## config.mk

```make
export PLATFORM = asap7
export DESIGN_NAME = cdb_reservation_station_flat
export DESIGN_NICKNAME = d
export VERILOG_FILES = /design/src/rtl/cdb_reservation_station_if.sv /design/src/rtl/cdb_reservation_station.sv /design/src/flat_wrapper.sv
export SDC_FILE = /design/constraint.sdc
export NUM_CORES = 1
export LEC_CHECK = 0
export ABC_AREA = 0
export CORE_MARGIN = 0.5
export CORE_UTILIZATION = 65
export CORNER = WC
export CTS_CLUSTER_DIAMETER = 40
export DETAILED_ROUTE_END_ITERATION = 7
export DONT_BUFFER_PORTS = 1
export PLACE_DENSITY = 0.84
export RECOVER_POWER = 100
export SLEW_MARGIN = 20
export SYNTH_ARGS = -nofsm -noshare
export SYNTH_HDL_FRONTEND = slang
export SYNTH_SLANG_ARGS = --single-unit
```

## constraint.sdc

```tcl
# times in ps, capacitances in fF
create_clock -name clk -period 780 [get_ports clk]
set_input_delay 78 -clock clk [delete_from_list [all_inputs] [get_ports clk]]
set_output_delay 78 -clock clk [all_outputs]
set_load 2 [all_outputs]
```

## src/rtl/cdb_reservation_station_if.sv

```systemverilog
// Bundle between dispatch / CDB / functional unit and one reservation-station bank.
// The station takes the slave modport; the surrounding pipeline takes master.
interface cdb_reservation_station_if #(
  parameter int DATA_WIDTH   = 64,
  parameter int TAG_WIDTH    = 3,
  parameter int ENTRIES      = 4,
  parameter int OPCODE_WIDTH = 4
);
  localparam int OCC_WIDTH = $clog2(ENTRIES + 1);

  logic                    alloc_valid;
  logic                    alloc_ready;
  logic [OPCODE_WIDTH-1:0] alloc_opcode;
  logic [TAG_WIDTH-1:0]    alloc_dest_tag;
  logic                    alloc_src1_rdy;
  logic                    alloc_src2_rdy;
  logic [DATA_WIDTH-1:0]   alloc_src1_val;
  logic [DATA_WIDTH-1:0]   alloc_src2_val;
  logic [TAG_WIDTH-1:0]    alloc_src1_tag;
  logic [TAG_WIDTH-1:0]    alloc_src2_tag;

  logic                    cdb_valid;
  logic [TAG_WIDTH-1:0]    cdb_rs_id;
  logic [DATA_WIDTH-1:0]   cdb_result;

  logic                    iss_valid;
  logic                    iss_ready;
  logic [OPCODE_WIDTH-1:0] iss_opcode;
  logic [DATA_WIDTH-1:0]   iss_op1;
  logic [DATA_WIDTH-1:0]   iss_op2;
  logic [TAG_WIDTH-1:0]    iss_dest_tag;

  logic [OCC_WIDTH-1:0]    occupancy;

  modport master (
    output alloc_valid, alloc_opcode, alloc_dest_tag,
           alloc_src1_rdy, alloc_src2_rdy, alloc_src1_val, alloc_src2_val,
           alloc_src1_tag, alloc_src2_tag,
           cdb_valid, cdb_rs_id, cdb_result, iss_ready,
    input  alloc_ready, iss_valid, iss_opcode, iss_op1, iss_op2, iss_dest_tag,
           occupancy
  );

  modport slave (
    input  alloc_valid, alloc_opcode, alloc_dest_tag,
           alloc_src1_rdy, alloc_src2_rdy, alloc_src1_val, alloc_src2_val,
           alloc_src1_tag, alloc_src2_tag,
           cdb_valid, cdb_rs_id, cdb_result, iss_ready,
    output alloc_ready, iss_valid, iss_opcode, iss_op1, iss_op2, iss_dest_tag,
           occupancy
  );
endinterface

```

## src/rtl/cdb_reservation_station.sv

```systemverilog
// Reservation-station bank: holds dispatched micro-ops, captures operands from the CDB
// by tag, and issues the oldest fully-ready entry through a registered valid/ready port.
module cdb_reservation_station #(
  parameter int DATA_WIDTH   = 64,
  parameter int TAG_WIDTH    = 3,
  parameter int ENTRIES      = 4,
  parameter int OPCODE_WIDTH = 4
) (
  input logic                      clk,
  input logic                      rst_n,
  input logic                      flush,
  cdb_reservation_station_if.slave bus
);
  localparam int IDX_WIDTH = $clog2(ENTRIES);
  localparam int OCC_WIDTH = $clog2(ENTRIES + 1);

  typedef struct packed {
    logic [OPCODE_WIDTH-1:0] opcode;
    logic [TAG_WIDTH-1:0]    dest_tag;
    logic                    src1_rdy;
    logic [DATA_WIDTH-1:0]   src1_val;
    logic [TAG_WIDTH-1:0]    src1_tag;
    logic                    src2_rdy;
    logic [DATA_WIDTH-1:0]   src2_val;
    logic [TAG_WIDTH-1:0]    src2_tag;
  } slot_t;

  slot_t              slot_q  [ENTRIES];
  logic [ENTRIES-1:0] occ_q;
  // older_q[i][j] set: slot i was allocated before slot j.
  logic [ENTRIES-1:0] older_q [ENTRIES];

  logic                    iss_valid_q;
  logic [OPCODE_WIDTH-1:0] iss_opcode_q;
  logic [DATA_WIDTH-1:0]   iss_op1_q;
  logic [DATA_WIDTH-1:0]   iss_op2_q;
  logic [TAG_WIDTH-1:0]    iss_dest_tag_q;

  logic [ENTRIES-1:0]   elig;
  logic [ENTRIES-1:0]   sel_vec;
  logic [IDX_WIDTH-1:0] sel_idx;
  logic [IDX_WIDTH-1:0] free_idx;
  logic [OCC_WIDTH-1:0] occ_cnt;
  logic                 alloc_ready;
  logic                 do_alloc;
  logic                 iss_load;
  logic [ENTRIES-1:0]   clear_mask;
  logic [ENTRIES-1:0]   set_mask;
  slot_t                alloc_slot;

  always_comb begin
    // NOTE: every combinational output gets a default first so no path infers a latch.
    elig     = '0;
    sel_vec  = '0;
    sel_idx  = '0;
    free_idx = '0;
    occ_cnt  = '0;
    for (int i = 0; i < ENTRIES; i++)
      elig[i] = occ_q[i] & slot_q[i].src1_rdy & slot_q[i].src2_rdy;
    // A slot wins when no other eligible slot is older than it.
    for (int i = 0; i < ENTRIES; i++) begin
      sel_vec[i] = elig[i];
      for (int j = 0; j < ENTRIES; j++)
        if (j != i && elig[j] && older_q[j][i]) sel_vec[i] = 1'b0;
    end
    for (int i = ENTRIES - 1; i >= 0; i--) begin
      if (sel_vec[i]) sel_idx = IDX_WIDTH'(i);
      if (!occ_q[i])  free_idx = IDX_WIDTH'(i);
      occ_cnt = occ_cnt + OCC_WIDTH'(occ_q[i]);
    end
  end

  assign alloc_ready = occ_cnt < OCC_WIDTH'(ENTRIES);
  assign do_alloc    = bus.alloc_valid && alloc_ready;
  assign iss_load    = (!iss_valid_q || bus.iss_ready) && (|elig);
  assign clear_mask  = iss_load ? sel_vec : '0;
  assign set_mask    = do_alloc ? (ENTRIES'(1) << free_idx) : '0;

  // Incoming micro-op, with operands already on the CDB this cycle captured directly.
  always_comb begin
    alloc_slot.opcode   = bus.alloc_opcode;
    alloc_slot.dest_tag = bus.alloc_dest_tag;
    alloc_slot.src1_rdy = bus.alloc_src1_rdy;
    alloc_slot.src1_val = bus.alloc_src1_val;
    alloc_slot.src1_tag = bus.alloc_src1_tag;
    alloc_slot.src2_rdy = bus.alloc_src2_rdy;
    alloc_slot.src2_val = bus.alloc_src2_val;
    alloc_slot.src2_tag = bus.alloc_src2_tag;
    if (bus.cdb_valid && !bus.alloc_src1_rdy && bus.alloc_src1_tag == bus.cdb_rs_id) begin
      alloc_slot.src1_rdy = 1'b1;
      alloc_slot.src1_val = bus.cdb_result;
    end
    if (bus.cdb_valid && !bus.alloc_src2_rdy && bus.alloc_src2_tag == bus.cdb_rs_id) begin
      alloc_slot.src2_rdy = 1'b1;
      alloc_slot.src2_val = bus.cdb_result;
    end
  end

  // NOTE: state registers use <= so every flop samples the pre-edge values.
  always_ff @(posedge clk or negedge rst_n) begin
    if (!rst_n) begin
      occ_q          <= '0;
      iss_valid_q    <= 1'b0;
      iss_opcode_q   <= '0;
      iss_op1_q      <= '0;
      iss_op2_q      <= '0;
      iss_dest_tag_q <= '0;
    end else if (flush) begin
      occ_q          <= '0;
      iss_valid_q    <= 1'b0;
      iss_opcode_q   <= '0;
      iss_op1_q      <= '0;
      iss_op2_q      <= '0;
      iss_dest_tag_q <= '0;
    end else begin
      occ_q <= (occ_q & ~clear_mask) | set_mask;
      if (iss_load) begin
        iss_valid_q    <= 1'b1;
        iss_opcode_q   <= slot_q[sel_idx].opcode;
        iss_op1_q      <= slot_q[sel_idx].src1_val;
        iss_op2_q      <= slot_q[sel_idx].src2_val;
        iss_dest_tag_q <= slot_q[sel_idx].dest_tag;
      end else if (bus.iss_ready) begin
        iss_valid_q <= 1'b0;
      end
    end
  end

  // NOTE: slot payload and age bits carry no reset; occ_q alone decides whether they mean anything.
  always_ff @(posedge clk) begin
    for (int i = 0; i < ENTRIES; i++) begin
      if (do_alloc && free_idx == IDX_WIDTH'(i)) begin
        slot_q[i]  <= alloc_slot;
        older_q[i] <= '0;
      end else begin
        if (occ_q[i] && bus.cdb_valid) begin
          if (!slot_q[i].src1_rdy && slot_q[i].src1_tag == bus.cdb_rs_id) begin
            slot_q[i].src1_rdy <= 1'b1;
            slot_q[i].src1_val <= bus.cdb_result;
          end
          if (!slot_q[i].src2_rdy && slot_q[i].src2_tag == bus.cdb_rs_id) begin
            slot_q[i].src2_rdy <= 1'b1;
            slot_q[i].src2_val <= bus.cdb_result;
          end
        end
        // Everything already in the bank is older than the newcomer.
        if (do_alloc) older_q[i][free_idx] <= 1'b1;
      end
    end
  end

  assign bus.alloc_ready  = alloc_ready;
  assign bus.occupancy    = occ_cnt;
  assign bus.iss_valid    = iss_valid_q;
  assign bus.iss_opcode   = iss_opcode_q;
  assign bus.iss_op1      = iss_op1_q;
  assign bus.iss_op2      = iss_op2_q;
  assign bus.iss_dest_tag = iss_dest_tag_q;
endmodule

```

## src/flat_wrapper.sv

```systemverilog
// flat-port wrapper written by rule: the top's interface ports become plain ports
module cdb_reservation_station_flat 
#(
  parameter int DATA_WIDTH   = 64,
  parameter int TAG_WIDTH    = 3,
  parameter int ENTRIES      = 4,
  parameter int OPCODE_WIDTH = 4
)
  (clk, rst_n, flush, bus_alloc_valid, bus_alloc_opcode, bus_alloc_dest_tag, bus_alloc_src1_rdy, bus_alloc_src2_rdy, bus_alloc_src1_val, bus_alloc_src2_val, bus_alloc_src1_tag, bus_alloc_src2_tag, bus_cdb_valid, bus_cdb_rs_id, bus_cdb_result, bus_iss_ready, bus_alloc_ready, bus_iss_valid, bus_iss_opcode, bus_iss_op1, bus_iss_op2, bus_iss_dest_tag, bus_occupancy);
  cdb_reservation_station_if #(.DATA_WIDTH(DATA_WIDTH), .TAG_WIDTH(TAG_WIDTH), .ENTRIES(ENTRIES), .OPCODE_WIDTH(OPCODE_WIDTH)) bus_i ();
  input logic clk;
  input logic rst_n;
  input logic flush;
  input wire logic [$bits(bus_i.alloc_valid)-1:0] bus_alloc_valid;
  input wire logic [$bits(bus_i.alloc_opcode)-1:0] bus_alloc_opcode;
  input wire logic [$bits(bus_i.alloc_dest_tag)-1:0] bus_alloc_dest_tag;
  input wire logic [$bits(bus_i.alloc_src1_rdy)-1:0] bus_alloc_src1_rdy;
  input wire logic [$bits(bus_i.alloc_src2_rdy)-1:0] bus_alloc_src2_rdy;
  input wire logic [$bits(bus_i.alloc_src1_val)-1:0] bus_alloc_src1_val;
  input wire logic [$bits(bus_i.alloc_src2_val)-1:0] bus_alloc_src2_val;
  input wire logic [$bits(bus_i.alloc_src1_tag)-1:0] bus_alloc_src1_tag;
  input wire logic [$bits(bus_i.alloc_src2_tag)-1:0] bus_alloc_src2_tag;
  input wire logic [$bits(bus_i.cdb_valid)-1:0] bus_cdb_valid;
  input wire logic [$bits(bus_i.cdb_rs_id)-1:0] bus_cdb_rs_id;
  input wire logic [$bits(bus_i.cdb_result)-1:0] bus_cdb_result;
  input wire logic [$bits(bus_i.iss_ready)-1:0] bus_iss_ready;
  output wire logic [$bits(bus_i.alloc_ready)-1:0] bus_alloc_ready;
  output wire logic [$bits(bus_i.iss_valid)-1:0] bus_iss_valid;
  output wire logic [$bits(bus_i.iss_opcode)-1:0] bus_iss_opcode;
  output wire logic [$bits(bus_i.iss_op1)-1:0] bus_iss_op1;
  output wire logic [$bits(bus_i.iss_op2)-1:0] bus_iss_op2;
  output wire logic [$bits(bus_i.iss_dest_tag)-1:0] bus_iss_dest_tag;
  output wire logic [$bits(bus_i.occupancy)-1:0] bus_occupancy;
  assign bus_i.alloc_valid = bus_alloc_valid;
  assign bus_i.alloc_opcode = bus_alloc_opcode;
  assign bus_i.alloc_dest_tag = bus_alloc_dest_tag;
  assign bus_i.alloc_src1_rdy = bus_alloc_src1_rdy;
  assign bus_i.alloc_src2_rdy = bus_alloc_src2_rdy;
  assign bus_i.alloc_src1_val = bus_alloc_src1_val;
  assign bus_i.alloc_src2_val = bus_alloc_src2_val;
  assign bus_i.alloc_src1_tag = bus_alloc_src1_tag;
  assign bus_i.alloc_src2_tag = bus_alloc_src2_tag;
  assign bus_i.cdb_valid = bus_cdb_valid;
  assign bus_i.cdb_rs_id = bus_cdb_rs_id;
  assign bus_i.cdb_result = bus_cdb_result;
  assign bus_i.iss_ready = bus_iss_ready;
  assign bus_alloc_ready = bus_i.alloc_ready;
  assign bus_iss_valid = bus_i.iss_valid;
  assign bus_iss_opcode = bus_i.iss_opcode;
  assign bus_iss_op1 = bus_i.iss_op1;
  assign bus_iss_op2 = bus_i.iss_op2;
  assign bus_iss_dest_tag = bus_i.iss_dest_tag;
  assign bus_occupancy = bus_i.occupancy;
  cdb_reservation_station #(.DATA_WIDTH(DATA_WIDTH), .TAG_WIDTH(TAG_WIDTH), .ENTRIES(ENTRIES), .OPCODE_WIDTH(OPCODE_WIDTH)) u_core (.clk(clk), .rst_n(rst_n), .flush(flush), .bus(bus_i));
endmodule
```

## asap7_excerpts/config.mk

```make
# Some lines of asap7/config.mk
# The design's config.mk overrides what is set with ?=.
export DONT_USE_CELLS          = *x1p*_ASAP7* *xp*_ASAP7*
export DONT_USE_CELLS          += SDF* ICG*
export IO_PLACER_H             ?= M4
export IO_PLACER_V             ?= M5
export MIN_ROUTING_LAYER       ?= M2
export MIN_CLK_ROUTING_LAYER   ?= M4
export MAX_ROUTING_LAYER       ?= M7
```

## asap7_excerpts/tech.lef

```lef
# Some lines of asap7/lef/asap7_tech_1x_201209.lef
LAYER M2
  TYPE ROUTING ;
  DIRECTION HORIZONTAL ;
  WIDTH 0.018 ;
  PITCH 0.045 0.036 ;
END M2
LAYER M3
  TYPE ROUTING ;
  DIRECTION VERTICAL ;
  PITCH 0.036 ;
  WIDTH 0.018 ;
END M3
LAYER M4
  TYPE ROUTING ;
  DIRECTION HORIZONTAL ;
  PITCH 0.048 ;
  WIDTH 0.024 ;
END M4
LAYER M5
  TYPE ROUTING ;
  DIRECTION VERTICAL ;
  PITCH 0.048 ;
  WIDTH 0.024 ;
END M5
LAYER M6
  TYPE ROUTING ;
  DIRECTION HORIZONTAL ;
  PITCH 0.064 ;
  WIDTH 0.032 ;
END M6
LAYER M7
  TYPE ROUTING ;
  DIRECTION VERTICAL ;
  PITCH 0.064 ;
  WIDTH 0.032 ;
  TYPE ROUTING ;
  DIRECTION VERTICAL ;
END M7
# Some lines of asap7/lef/asap7sc7p5t_28_R_1x_220121a.lef
SITE asap7sc7p5t
  CLASS CORE ;
  SIZE 0.054 BY 0.270 ;
END asap7sc7p5t
```

## asap7_excerpts/setRC.tcl

```tcl
# Some lines of asap7/setRC.tcl
# kohm/um and fF/um, for estimates until the routed wires are extracted.
set_layer_rc -layer M2 -resistance 4.62311E-02 -capacitance 1.84542E-01
set_layer_rc -layer M3 -resistance 3.63251E-02 -capacitance 1.53955E-01
set_layer_rc -layer M4 -resistance 2.03083E-02 -capacitance 1.89434E-01
set_layer_rc -layer M5 -resistance 1.93005E-02 -capacitance 1.71593E-01
set_layer_rc -layer M6 -resistance 1.18619E-02 -capacitance 1.76146E-01
set_layer_rc -layer M7 -resistance 1.25311E-02 -capacitance 1.47030E-01
set_wire_rc -signal -resistance 3.23151E-02 -capacitance 1.73323E-01
set_wire_rc -clock -resistance 5.13971E-02 -capacitance 1.44549E-01
```

## asap7_excerpts/cells.lib

```liberty
/* Excerpt of the cell library that the flow read, with its values unchanged. It holds, for a
   selection of cell families, the type with the most instances after synthesis of run 1. It also
   covers part of the worst setup path after synthesis of run 1. Some of that path's arcs have their
   delay table, with only the index points near the path's slews and loads. Where several tables fit
   an arc's edges, the slowest sets its delay; tables that set no delay on this path are left out.
   Further tables are examples, with their first few index points only. Units and nominal
   conditions, the same in each file, are given once. Other cells, attributes and tables are
   omitted. */
/* asap7/lib/NLDM/asap7sc7p5t_AO_RVT_SS_nldm_211120.lib.gz */
library (asap7sc7p5t_AO_RVT_SS_nldm_211120) {
  delay_model : table_lookup;
  capacitive_load_unit (1,ff);
  leakage_power_unit : "1pW";
  time_unit : "1ps";
  voltage_unit : "1V";
  input_threshold_pct_fall : 50;
  input_threshold_pct_rise : 50;
  nom_temperature : 100;
  nom_voltage : 0.63;
  output_threshold_pct_fall : 50;
  output_threshold_pct_rise : 50;
  slew_lower_threshold_pct_fall : 10;
  slew_lower_threshold_pct_rise : 10;
  slew_upper_threshold_pct_fall : 90;
  slew_upper_threshold_pct_rise : 90;
  operating_conditions (PVT_0P63V_100C) {
    process : 1;
    temperature : 100;
    voltage : 0.63;
  }
  lu_table_template (delay_template_7x7_x1) {
    variable_1 : input_net_transition;
    variable_2 : total_output_net_capacitance;
  }
  power_lut_template (power_template_7x7_x1) {
    variable_1 : input_transition_time;
    variable_2 : total_output_net_capacitance;
  }
  cell (AO222x2_ASAP7_75t_R) {
    area : 0.17496;
    leakage_power () {
      value : 2685.17;
    }
    pin (Y) {
      direction : output;
      function : "(A1 * A2) + (B1 * B2) + (C1 * C2)";
      internal_power () {
        related_pin : "C2";
        when : "(!A1 * !A2 * !B1 * !B2 * C1)";
        rise_power (power_template_7x7_x1) {
          index_1 ("5, 10");
          index_2 ("1.44, 2.88");
          values ( \
            "0.136558, 0.141314", \
            "0.135495, 0.140337" \
          );
        }
      }
    }
    pin (A1) {
      direction : input;
      capacitance : 0.505873;
    }
    pin (A2) {
      direction : input;
      capacitance : 0.476042;
    }
    pin (B1) {
      direction : input;
      capacitance : 0.502801;
    }
    pin (B2) {
      direction : input;
      capacitance : 0.460242;
    }
    pin (C1) {
      direction : input;
      capacitance : 0.547447;
    }
    pin (C2) {
      direction : input;
      capacitance : 0.504078;
    }
  }
  cell (AO32x1_ASAP7_75t_R) {
    area : 0.11664;
    pin (Y) {
      direction : output;
      function : "(A1 * A2 * A3) + (B1 * B2)";
      timing () {
        related_pin : "A3";
        timing_sense : positive_unate;
        timing_type : combinational;
        when : "(A1 * A2 * B1 * !B2)";
        cell_rise (delay_template_7x7_x1) {
          index_1 ("5, 10, 20, 40");
          index_2 ("0.72, 1.44");
          values ( \
            "33.3711, 39.2808", \
            "34.5884, 40.4984", \
            "36.7287, 42.633", \
            "40.5242, 46.4387" \
          );
        }
      }
    }
    pin (A1) {
      direction : input;
      capacitance : 0.466978;
    }
    pin (A2) {
      direction : input;
      capacitance : 0.382854;
    }
    pin (A3) {
      direction : input;
      capacitance : 0.431154;
    }
    pin (B1) {
      direction : input;
      capacitance : 0.415392;
    }
    pin (B2) {
      direction : input;
      capacitance : 0.373094;
    }
  }
}
/* asap7/lib/NLDM/asap7sc7p5t_INVBUF_RVT_SS_nldm_220122.lib.gz */
library (asap7sc7p5t_INVBUF_RVT_SS_nldm_211120) {
  lu_table_template (delay_template_7x7_x1) {
    variable_1 : input_net_transition;
    variable_2 : total_output_net_capacitance;
  }
  cell (BUFx2_ASAP7_75t_R) {
    area : 0.0729;
    leakage_power () {
      value : 1885.9;
    }
    pin (Y) {
      direction : output;
      function : "A";
      timing () {
        related_pin : "A";
        timing_sense : positive_unate;
        timing_type : combinational;
        cell_rise (delay_template_7x7_x1) {
          index_1 ("10, 20, 40");
          index_2 ("1.44, 2.88, 5.76");
          values ( \
            "26.3042, 31.6256, 41.1868", \
            "29.897, 35.1704, 44.8399", \
            "36.702, 41.9959, 51.6744" \
          );
        }
      }
    }
    pin (A) {
      direction : input;
      capacitance : 0.5065;
    }
  }
  cell (BUFx3_ASAP7_75t_R) {
    area : 0.08748;
    pin (Y) {
      direction : output;
      function : "A";
      timing () {
        related_pin : "A";
        timing_sense : positive_unate;
        timing_type : combinational;
        cell_rise (delay_template_7x7_x1) {
          index_1 ("40, 80, 160");
          index_2 ("2.88, 5.76");
          values ( \
            "37.6256, 44.2903", \
            "47.4832, 54.324", \
            "61.3566, 68.4197" \
          );
        }
      }
    }
    pin (A) {
      direction : input;
      capacitance : 0.587707;
    }
  }
  cell (INVx1_ASAP7_75t_R) {
    area : 0.04374;
    leakage_power () {
      value : 707.158;
    }
    pin (Y) {
      direction : output;
      function : "!A";
    }
    pin (A) {
      direction : input;
      capacitance : 0.578766;
    }
  }
}
/* asap7/lib/NLDM/asap7sc7p5t_SEQ_RVT_SS_nldm_220123.lib */
library (asap7sc7p5t_SEQ_RVT_SS_nldm_220123) {
  lu_table_template (delay_template_7x7) {
    variable_1 : input_net_transition;
    variable_2 : total_output_net_capacitance;
  }
  power_lut_template (passive_power_template_7x1) {
    variable_1 : input_transition_time;
  }
  cell (DFFASRHQNx1_ASAP7_75t_R) {
    area : 0.37908;
    pin (QN) {
      direction : output;
      function : "IQN";
      timing () {
        related_pin : "CLK";
        timing_sense : non_unate;
        timing_type : rising_edge;
        cell_fall (delay_template_7x7) {
          index_1 ("5, 10");
          index_2 ("2.88, 5.76");
          values ( \
            "103.894, 124.444", \
            "105.75, 126.286" \
          );
        }
      }
    }
    pin (CLK) {
      direction : input;
      capacitance : 0.433982;
    }
    pin (D) {
      direction : input;
      capacitance : 0.527811;
    }
    pin (RESETN) {
      direction : input;
      capacitance : 0.704025;
    }
    pin (SETN) {
      direction : input;
      capacitance : 1.02641;
    }
    ff (IQN,IQNN) {
      clear : "!SETN";
      clocked_on : "CLK";
      next_state : "!D";
      preset : "!RESETN";
    }
  }
  cell (DFFHQNx1_ASAP7_75t_R) {
    area : 0.2916;
    leakage_power () {
      value : 3148.24;
    }
    pin (QN) {
      direction : output;
      function : "IQN";
    }
    pin (CLK) {
      direction : input;
      capacitance : 0.446638;
      internal_power () {
        when : "(!D * !QN)";
        fall_power (passive_power_template_7x1) {
          index_1 ("5, 10, 20");
          values ( \
            "0.451302, 0.449199, 0.445102" \
          );
        }
      }
    }
    pin (D) {
      direction : input;
      capacitance : 0.524726;
    }
    ff (IQN,IQNN) {
      clocked_on : "CLK";
      next_state : "!D";
    }
  }
}
/* asap7/lib/NLDM/asap7sc7p5t_SIMPLE_RVT_SS_nldm_211120.lib.gz */
library (asap7sc7p5t_SIMPLE_RVT_SS_nldm_211120) {
  lu_table_template (delay_template_7x7_x1) {
    variable_1 : input_net_transition;
    variable_2 : total_output_net_capacitance;
  }
  cell (NAND2x1_ASAP7_75t_R) {
    area : 0.08748;
    leakage_power () {
      value : 1019.9;
    }
    pin (Y) {
      direction : output;
      function : "(!A) + (!B)";
      timing () {
        related_pin : "A";
        timing_sense : negative_unate;
        timing_type : combinational;
        cell_rise (delay_template_7x7_x1) {
          index_1 ("20, 40");
          index_2 ("2.88, 5.76, 11.52");
          values ( \
            "34.5319, 53.1347, 90.0094", \
            "42.1174, 60.3528, 97.3364" \
          );
        }
      }
    }
    pin (A) {
      direction : input;
      capacitance : 0.924899;
    }
    pin (B) {
      direction : input;
      capacitance : 0.924444;
    }
  }
  cell (OR4x1_ASAP7_75t_R) {
    area : 0.10206;
    pin (Y) {
      direction : output;
      function : "(A) + (B) + (C) + (D)";
      timing () {
        related_pin : "C";
        timing_sense : positive_unate;
        timing_type : combinational;
        cell_rise (delay_template_7x7_x1) {
          index_1 ("40, 80, 160");
          index_2 ("0.72, 1.44, 2.88");
          values ( \
            "32.4213, 37.3845, 46.8965", \
            "40.8855, 45.9241, 55.4663", \
            "52.3471, 57.5965, 67.1924" \
          );
        }
        cell_fall (delay_template_7x7_x1) {
          index_1 ("20, 40");
          index_2 ("0.72, 1.44, 2.88");
          values ( \
            "58.7006, 65.0076, 75.1061", \
            "62.1578, 68.4598, 78.5703" \
          );
        }
      }
    }
    pin (A) {
      direction : input;
      capacitance : 0.553988;
    }
    pin (B) {
      direction : input;
      capacitance : 0.50988;
    }
    pin (C) {
      direction : input;
      capacitance : 0.505853;
    }
    pin (D) {
      direction : input;
      capacitance : 0.524946;
    }
  }
}
```

# Use of the excerpt's cells after synthesis of run 1
[synth_cells_by_type] cell_type="INVx1" n=665 total_area_um2=29.087
[synth_cells_by_type] cell_type="DFFHQNx1" n=584 total_area_um2=170.294
[synth_cells_by_type] cell_type="AO222x2" n=448 total_area_um2=78.382
[synth_cells_by_type] cell_type="BUFx2" n=368 total_area_um2=26.827
[synth_cells_by_type] cell_type="NAND2x1" n=149 total_area_um2=13.035
[synth_cells_by_type] cell_type="OR4x1" n=148 total_area_um2=15.105
[synth_cells_by_type] cell_type="DFFASRHQNx1" n=140 total_area_um2=53.071
[synth_cells_by_type] cell_type="AO32x1" n=138 total_area_um2=16.096
[synth_cells_by_type] cell_type="BUFx3" n=72 total_area_um2=6.299
[synth_cells_by_type] cell_type="types not in the excerpt (28)" n=798 total_area_um2=87.626
[synth_cells_by_type] cell_type="total" n=3510 total_area_um2=495.822

# Worst setup path after synthesis of run 1, arc by arc
# OpenSTA, ideal clock, no wires.
[synth_path_start] path_type="reg2reg" launch_clk_at_ps=0.0
[synth_arcs] cell_type="DFFASRHQNx1" arc="CLK -> QN" edges="rise -> fall" in_slew_ps=0.0 fanout=4 load_fF=3.48 cell_delay_ps=106.3 t_out_ps=106.3
[synth_arcs] cell_type="BUFx3" arc="A -> Y" edges="fall -> fall" in_slew_ps=65.7 fanout=10 load_fF=6.65 cell_delay_ps=54.8 t_out_ps=161.1
[synth_arcs] cell_type="OR4x1" arc="C -> Y" edges="fall -> fall" in_slew_ps=30.8 fanout=2 load_fF=1.39 cell_delay_ps=66.5 t_out_ps=227.6
[synth_arcs] cell_type="NAND2x1" arc="A -> Y" edges="fall -> rise" in_slew_ps=29.6 fanout=9 load_fF=4.64 cell_delay_ps=49.4 t_out_ps=277.0
[synth_arcs] cell_type="BUFx3" arc="A -> Y" edges="rise -> rise" in_slew_ps=77.4 fanout=10 load_fF=5.02 cell_delay_ps=51.9 t_out_ps=328.9
[synth_arcs] cell_type="BUFx2" arc="A -> Y" edges="rise -> rise" in_slew_ps=31.8 fanout=10 load_fF=4.98 cell_delay_ps=46.2 t_out_ps=375.2
[synth_arcs] cell_type="OR4x1" arc="C -> Y" edges="rise -> rise" in_slew_ps=41.1 fanout=1 load_fF=0.53 cell_delay_ps=31.3 t_out_ps=406.5
[synth_arcs] cell_type="AO21x1" arc="A2 -> Y" edges="rise -> rise" in_slew_ps=14.2 fanout=1 load_fF=0.43 cell_delay_ps=25.2 t_out_ps=431.7
[synth_arcs] cell_type="AO32x1" arc="A3 -> Y" edges="rise -> rise" in_slew_ps=13.6 fanout=1 load_fF=0.51 cell_delay_ps=33.6 t_out_ps=465.4
[synth_arcs] cell_type="BUFx2" arc="A -> Y" edges="rise -> rise" in_slew_ps=19.1 fanout=1 load_fF=0.53 cell_delay_ps=26.2 t_out_ps=491.6
[synth_capture] arrival_ps=491.6 t_required_ps=746.7 path_slack_ps=255.1

==> results of run 1 <==
layout make-up:
| cell class | instances | share of cell area [%] |
|---|---|---|
| Sequential cell | 724 | 40.42 |
| Multi-Input combinational cell | 1653 | 37.33 |
| Clock inverter | 12 | 0.2849 |
| Tie cell | 140 | 1.108 |
| Tap cell | 256 | 1.351 |
| Inverter | 665 | 5.263 |
| Clock buffer | 64 | 2.892 |
| Timing Repair Buffer | 827 | 11.36 |
per-stage QoR:
step                cell area [sq um]  utilization, %  total power, mW  std cells
floorplan                       501.9               -            1.667       3649
global placement                481.2           63.44            1.688       3530
detailed placement              481.2           63.44            1.701       3530
CTS                             550.7           72.61            2.436       4317
global route                    552.6           72.86            2.510       4341
finish                          552.6           72.86            2.469       4341
worst reg2reg max path, stage delays in order (launching register included):
cell,delay [ps]
DFFASRHQNx1,164
INVx1,50
AND5x1,77
AO32x1,198
BUFx6f,127
AO222x2,67
BUFx2,29
report_power, final:
part           switching [mW]  internal [mW]  leakage [nW]
logic                   0.273          0.320          3740
clock network           0.312          0.339           359
registers               0.126           1.09          2030
cells in the final DEF, fill, tap and decap left out, drive strengths merged:
master / instances
AND2: 15
AND3: 8
AND4: 6
AND5: 9
AO21: 196
AO22: 1
AO221: 64
AO222: 448
AO32: 138
AOI21: 147
AOI221: 1
BUF: 891
CKINVDC: 2
DFFASRHQN: 140
DFFHQN: 584
FA: 1
INV: 675
NAND2: 149
NOR2: 127
NOR3: 5
OA21: 2
OA33: 1
OAI21: 145
OR2: 3
OR3: 6
OR4: 148
OR5: 1
TIEHI: 140
XNOR2: 8
XOR2: 24
registers in the layout (all words and copies together) (netlist names):
name                     count
u_core.bus.iss_dest_tag      3
u_core.bus.iss_op1          64
u_core.bus.iss_op2          64
u_core.bus.iss_opcode        4
u_core.bus.iss_valid         1
u_core.occ_q                 4
u_core.older_q              12
u_core.slot_q              572
metal layers:
layer,track usage (%),up-vias,routed length [microns]
M6,0,0,14
M4,7.662,616,3186
M7,0,-,0
M2,44.83,20753,3636
M3,43.07,5403,7116
M5,4.319,15,537
M1,-,13623,-
worst max-delay path by stage:
stage | from | end | slack [ps] | cells past startpoint
after detailed placement | u_core.occ_q[0] | u_core.bus.iss_op1[24] | 114 | 7
after global placement | u_core.occ_q[0] | u_core.bus.iss_op1[29] | 131 | 7
after global routing | u_core.occ_q[1] | u_core.bus.iss_op2[51] | 41 | 7
after floorplan | u_core.occ_q[1] | u_core.bus.iss_op2[48] | 255 | 9
final | u_core.occ_q[0] | u_core.slot_q[0][14] | 46 | 6
after CTS | u_core.occ_q[0] | u_core.bus.iss_op1[24] | 104 | 7
Yosys cell counts (126+ instances only):
cell type and number:
BUFx2 368, AOI21x1 147, DFFASRHQNx1 140, OAI21x1 145, DFFHQNx1 584, AO222x2 448
AO32x1 138, OR4x1 148, NOR2x1 126, INVx1 665, AO21x1 196, NAND2x1 149
kinds of logic after synthesis:
| family | synth area share [%] |
|---|---|
| AOI/OAI and AO/OA | 31.40 |
| buffers and inverters | 13.35 |
| DFF | 45.05 |
| and+or+nand+nor | 9.116 |
| xor gates and xnor gates | 1.035 |
| adders and majority gates | 0.04117 |
| other | 0.008822 |
what timing repair did:
item / in CTS / in global routing
endpoints found under the hold margin: 733 / 48
setup endpoints to repair: 0 / 0
hold buffers: 711 / 15
==> flow_summary_export.csv, run 1 <==
group,metric,value,unit
hold_path,min_from,"bus_alloc_src2_rdy",
cts,htree_levels,2,
sta,holdWs,7.255,ps
grt,grt_pass1_vias,36676,
cts,cts_inserted_buffers,41,
cts,clock_path_buffers,3,
sta,finalCritPeriodShare,94.09,%
cts,clkSinkCount,724,
power,ir_worst_vdd,2.220,mV
cells_and_area,seq_area,223.4,sq um
hold_path,whs_endpoint,"u_core.slot_q[0][67]",
floorplanning,start_util,65.37,%
floorplanning,die_h,28.62,microns
critical_path,critPathLaunchType,"flip-flop",
logic_synthesis,yosysTopAreaCell,"DFFHQNx1",
cells_and_area,drive_gt1_share,34.59,%
route,wire_per_inst,3.338,microns
logic_synthesis,synth.distinct_cells,37,
grt,grt_usage,20.46,%
critical_path,path_delay_family,"compound AO/OA/AOI/OAI gates",
critical_path,end_kind,"flip-flop",
power,pwr_density_cell,4468,mW/mm^2
outcome,status,"finished, violations left",
cts,cts_tree,"built",
critical_path,rr_endpoint,"u_core.slot_q[0][14]",
route,drc,0,
sta,setup_ws,46.09,ps
critical_path,r2r_setup_slack,46,ps
cells_and_area,area_growth,11.46,%
critical_path,worst-path-buf-inv,3,
route,ant_nets,0,
critical_path,slowest_stage,"AO32x1",
logic_synthesis,synthTopCellsByArea,"DFFHQNx1 34%, AO222x2 16%, DFFASRHQNx1 11%",
cts,clk_root_buffer_cell,"BUFx8",
cts,post-cts-setup-buffers,0,
floorplanning,die-area,819.0,sq um
route,routed_via_density,9.309,
route,wl,14490,microns
floorplanning,die_w,28.62,microns
hold_path,hold_path_depth,4,
route,first_pass_iters,6,
sta,fmax,1363,MHz
sta,hold_viol,0,
power,p_leak,6128,nW
critical_path,crit_required,899,ps
critical_path,path_cells,"INVx1 -> AND5x1 -> AO32x1 -> BUFx6f -> AO222x2 -> BUFx2",
critical_path,cp.arrival,852,ps
logic_synthesis,ys_ff_latch,724,
place,hpwl,8163,microns
grt,grt_pass1_wl,21160,microns
logic_synthesis,netlist_instances,3510,
sta,grt_setup_unrepaired,"false",
sta,maxSlewHeadroom,-38.72,%
logic_synthesis,ys.flop_type,"DFFHQNx1",
cts,clk_pin_slew,24,ps
critical_path,reg2reg_depth,6,
route,vias,40410,
grt,grt-ovfl-total,0,
grt,grt_max_degree,141,
cells_and_area,nFillCells,3062,
place,place_congestion,0.5889,
floorplanning,fp-row-count,102,
run,drv_cap,0,
route,drt_iter0_drc,1647,
logic_synthesis,netlist_area,495.8,sq um
floorplanning,ioPinCount,356,
sta,finalSetupTns,0,ps
logic_synthesis,yosysTopAreaCellShare,34.35,%
outcome,violations,"slew limit",
place,dp_slack,114.3,ps
hold_path,hp-class,"in -> reg",
logic_synthesis,syn_avg_cell_area,0.1413,sq um
sta,final_max_slew_viol_count,319,
logic_synthesis,seq_area_frac_synth,45.05,%
floorplanning,core,758.5,sq um
sta,clock-skew-final,13.55,ps
cells_and_area,insertedDiodeCount,0,
place,port_buffers,0,
cells_and_area,final_net_count,4269,
critical_path,max_stage_delay,198,ps
cells_and_area,multi_input_area,206.3,sq um
logic_synthesis,ys_warn_count,1,
sta,setup_violations,0,
sta,period_needed,733.9,ps
critical_path,critPathKind,"reg -> reg",
sta,worstMarginPinSlew,443.9,ps
critical_path,r2r_start,"u_core.occ_q[0]",
critical_path,critPathMaxFanout,31,
cts,clkLatencyLatePin,143,ps
logic_synthesis,synthArstFlopShare,19.34,%
Note: power is estimated with default switching activity, not from simulation.
==> inputs of run 2 (changes only) <==
==> constraint.sdc (replaced) <==
# times in ps, capacitances in fF
create_clock -name clk -period 780 [get_ports clk]
set_input_delay 78 -clock clk [delete_from_list [all_inputs] [get_ports clk]]
set_output_delay 78 -clock clk [all_outputs]
set_load 1 [all_outputs]
==> run 2 against run 1 <==
Against the previous run:
- the flow still finishes with violations (slew limit)
- final cell count fell by 0.55%
- non-clock buffer count fell by 22
- total power barely moved
- largest power group unchanged
- highest routed layer unchanged
==> flow_summary_export.csv, run 2 (synthesis results as in run 1) <==
group,metric,value,unit
outcome,status,"finished, violations left",
outcome,violations,"slew limit",
place,dp_cells,3521,
cts,clk_pin_slew,26,ps
grt,grt_busiest_layer,"M2",
grt,m2_usage,44.30,%
sta,final_max_slew_viol_count,179,
sta,clock-skew-final,14.23,ps
cts,clk_root_buffer_cell,"BUFx8",
place,port_buffers,0,
cts,clkLatencyLatePin,141,ps
grt,use_m3,43.01,%
route,wire_per_inst,3.362,microns
grt,grt_max_degree,141,
hold_path,hp-class,"in -> reg",
cells_and_area,final_util,72.69,%
floorplanning,ioPinCount,356,
run,drv_cap,0,
critical_path,critPathMaxFanout,23,
route,drc,0,
hold_path,hold_path_depth,2,
cells_and_area,drive_gt1_share,34.20,%
floorplanning,die_w,28.62,microns
critical_path,max_stage_delay,169,ps
critical_path,slowest_stage,"DFFASRHQNx1",
cts,htree_levels,2,
cells_and_area,final_cell_mix,"766 x BUFx2, 665 x INVx1, 584 x DFFHQNx1",
grt,grt-ovfl-total,0,
cts,cts_inserted_buffers,40,
route,routed_via_density,9.395,
place,hpwl,8125,microns
critical_path,crit_required,885,ps
sta,finalCritPeriodShare,94.74,%
place,dp_slack,134.1,ps
cells_and_area,fin_cells,4317,
sta,hold_viol,0,
floorplanning,start_util,65.37,%
route,first_pass_iters,6,
power,p_leak,6119,nW
cells_and_area,layout_commonest_cell,"BUFx2",
sta,period_needed,738.9,ps
place,place_congestion,0.5930,
floorplanning,core,758.5,sq um
critical_path,critPathKind,"reg -> reg",
cells_and_area,insertedDiodeCount,0,
sta,setup_ws,41.06,ps
cells_and_area,largest_reg_flops,572,
cts,post-cts-setup-buffers,0,
critical_path,critPathLaunchType,"flip-flop",
grt,grt_pass1_vias,37036,
cells_and_area,nFillCells,2996,
cts,clkSinkCount,724,
cells_and_area,area_growth,11.19,%
floorplanning,die-area,819.0,sq um
critical_path,path_cells,"OR4x1 -> AND4x1 -> NOR3x2 -> BUFx2 -> OAI21x1 -> AO32x1",
critical_path,cp.arrival,844,ps
grt,grt_pass1_wl,21230,microns
sta,maxSlewHeadroom,-43.39,%
sta,worstMarginPinSlew,458.9,ps
sta,setup_violations,0,
route,wl,14510,microns
grt,grt_usage,20.51,%
route,drt_iter0_drc,1583,
power,ir_worst_vdd,2.462,mV
critical_path,end_kind,"flip-flop",
power,pwr_density_cell,4482,mW/mm^2
sta,finalSetupTns,0,ps
cts,cts_tree,"built",
cells_and_area,final_net_count,4246,
grt,use_m4,7.592,%
route,vias,40559,
critical_path,reg2reg_depth,6,
cts,cts_hold_buf,702,
floorplanning,fp-row-count,102,
sta,grt_setup_unrepaired,"false",
cts,clock_path_buffers,3,
floorplanning,die_h,28.62,microns
cells_and_area,largest-register,"u_core.slot_q",
sta,fmax,1353,MHz
route,ant_nets,0,
run 2: per-layer routing:
metal | part of all wire (%) | up-vias | routed length [microns]
M3 | 49 | 5493 | 7139
M7 | 0 | - | 0
M6 | 0.014 | 0 | 2
M4 | 21 | 650 | 3097
M2 | 25 | 20835 | 3650
M5 | 4.3 | 5 | 624
M1 | - | 13576 | -
run 2: worst max-delay path: cells and delay by family (launching register included):
family | cells | cell delay [ps]
compound gates | 2 | 85
buf+inv | 1 | 117
flops | 1 | 169
simple gates | 3 | 314
run 2: where the power goes:
group          internal (mW)  total, mW  switching, mW
Clock                  0.350      0.657          0.306
Sequential              1.09       1.22          0.125
Combinational          0.321      0.593          0.268
Total                   1.76       2.47          0.700
run 2: layout make-up:
class                      instances  area, sq um  area share [%]
clock buffer                      65        16.48           2.989
multi-input combinational       1653        206.2           37.41
timing repair buffer             805        61.48           11.15
tap                              256        7.465           1.354
sequential                       724        223.4           40.52
tie                              140        6.124           1.111
clock inverter                     9        1.050          0.1904
inverter                         665        29.09           5.276
run 2: path summary, 6_finish.rpt:
kind,start,to,slack (ps)
max,u_core.occ_q[1],u_core.bus.iss_op1[9],41
min,bus_cdb_result[3],u_core.slot_q[2][74],5
max reg2reg,u_core.occ_q[1],u_core.bus.iss_op1[9],41
min reg2reg,u_core.older_q[1][0],u_core.older_q[1][0],78
max in group asynchronous,rst_n,u_core.bus.iss_op2[5],291
min in group asynchronous,rst_n,u_core.bus.iss_op2[48],66
run 2: per-stage QoR:
step	area (sq um)	hold WS [ps]	power (mW)
after floorplan	501.9	49.75	1.660
after global placement	480.6	54.69	1.679
final	551.3	5.281	2.471
after CTS	549.4	0.1362	2.438
after global routing	551.3	0.2264	2.511
after detailed placement	480.6	56.01	1.694
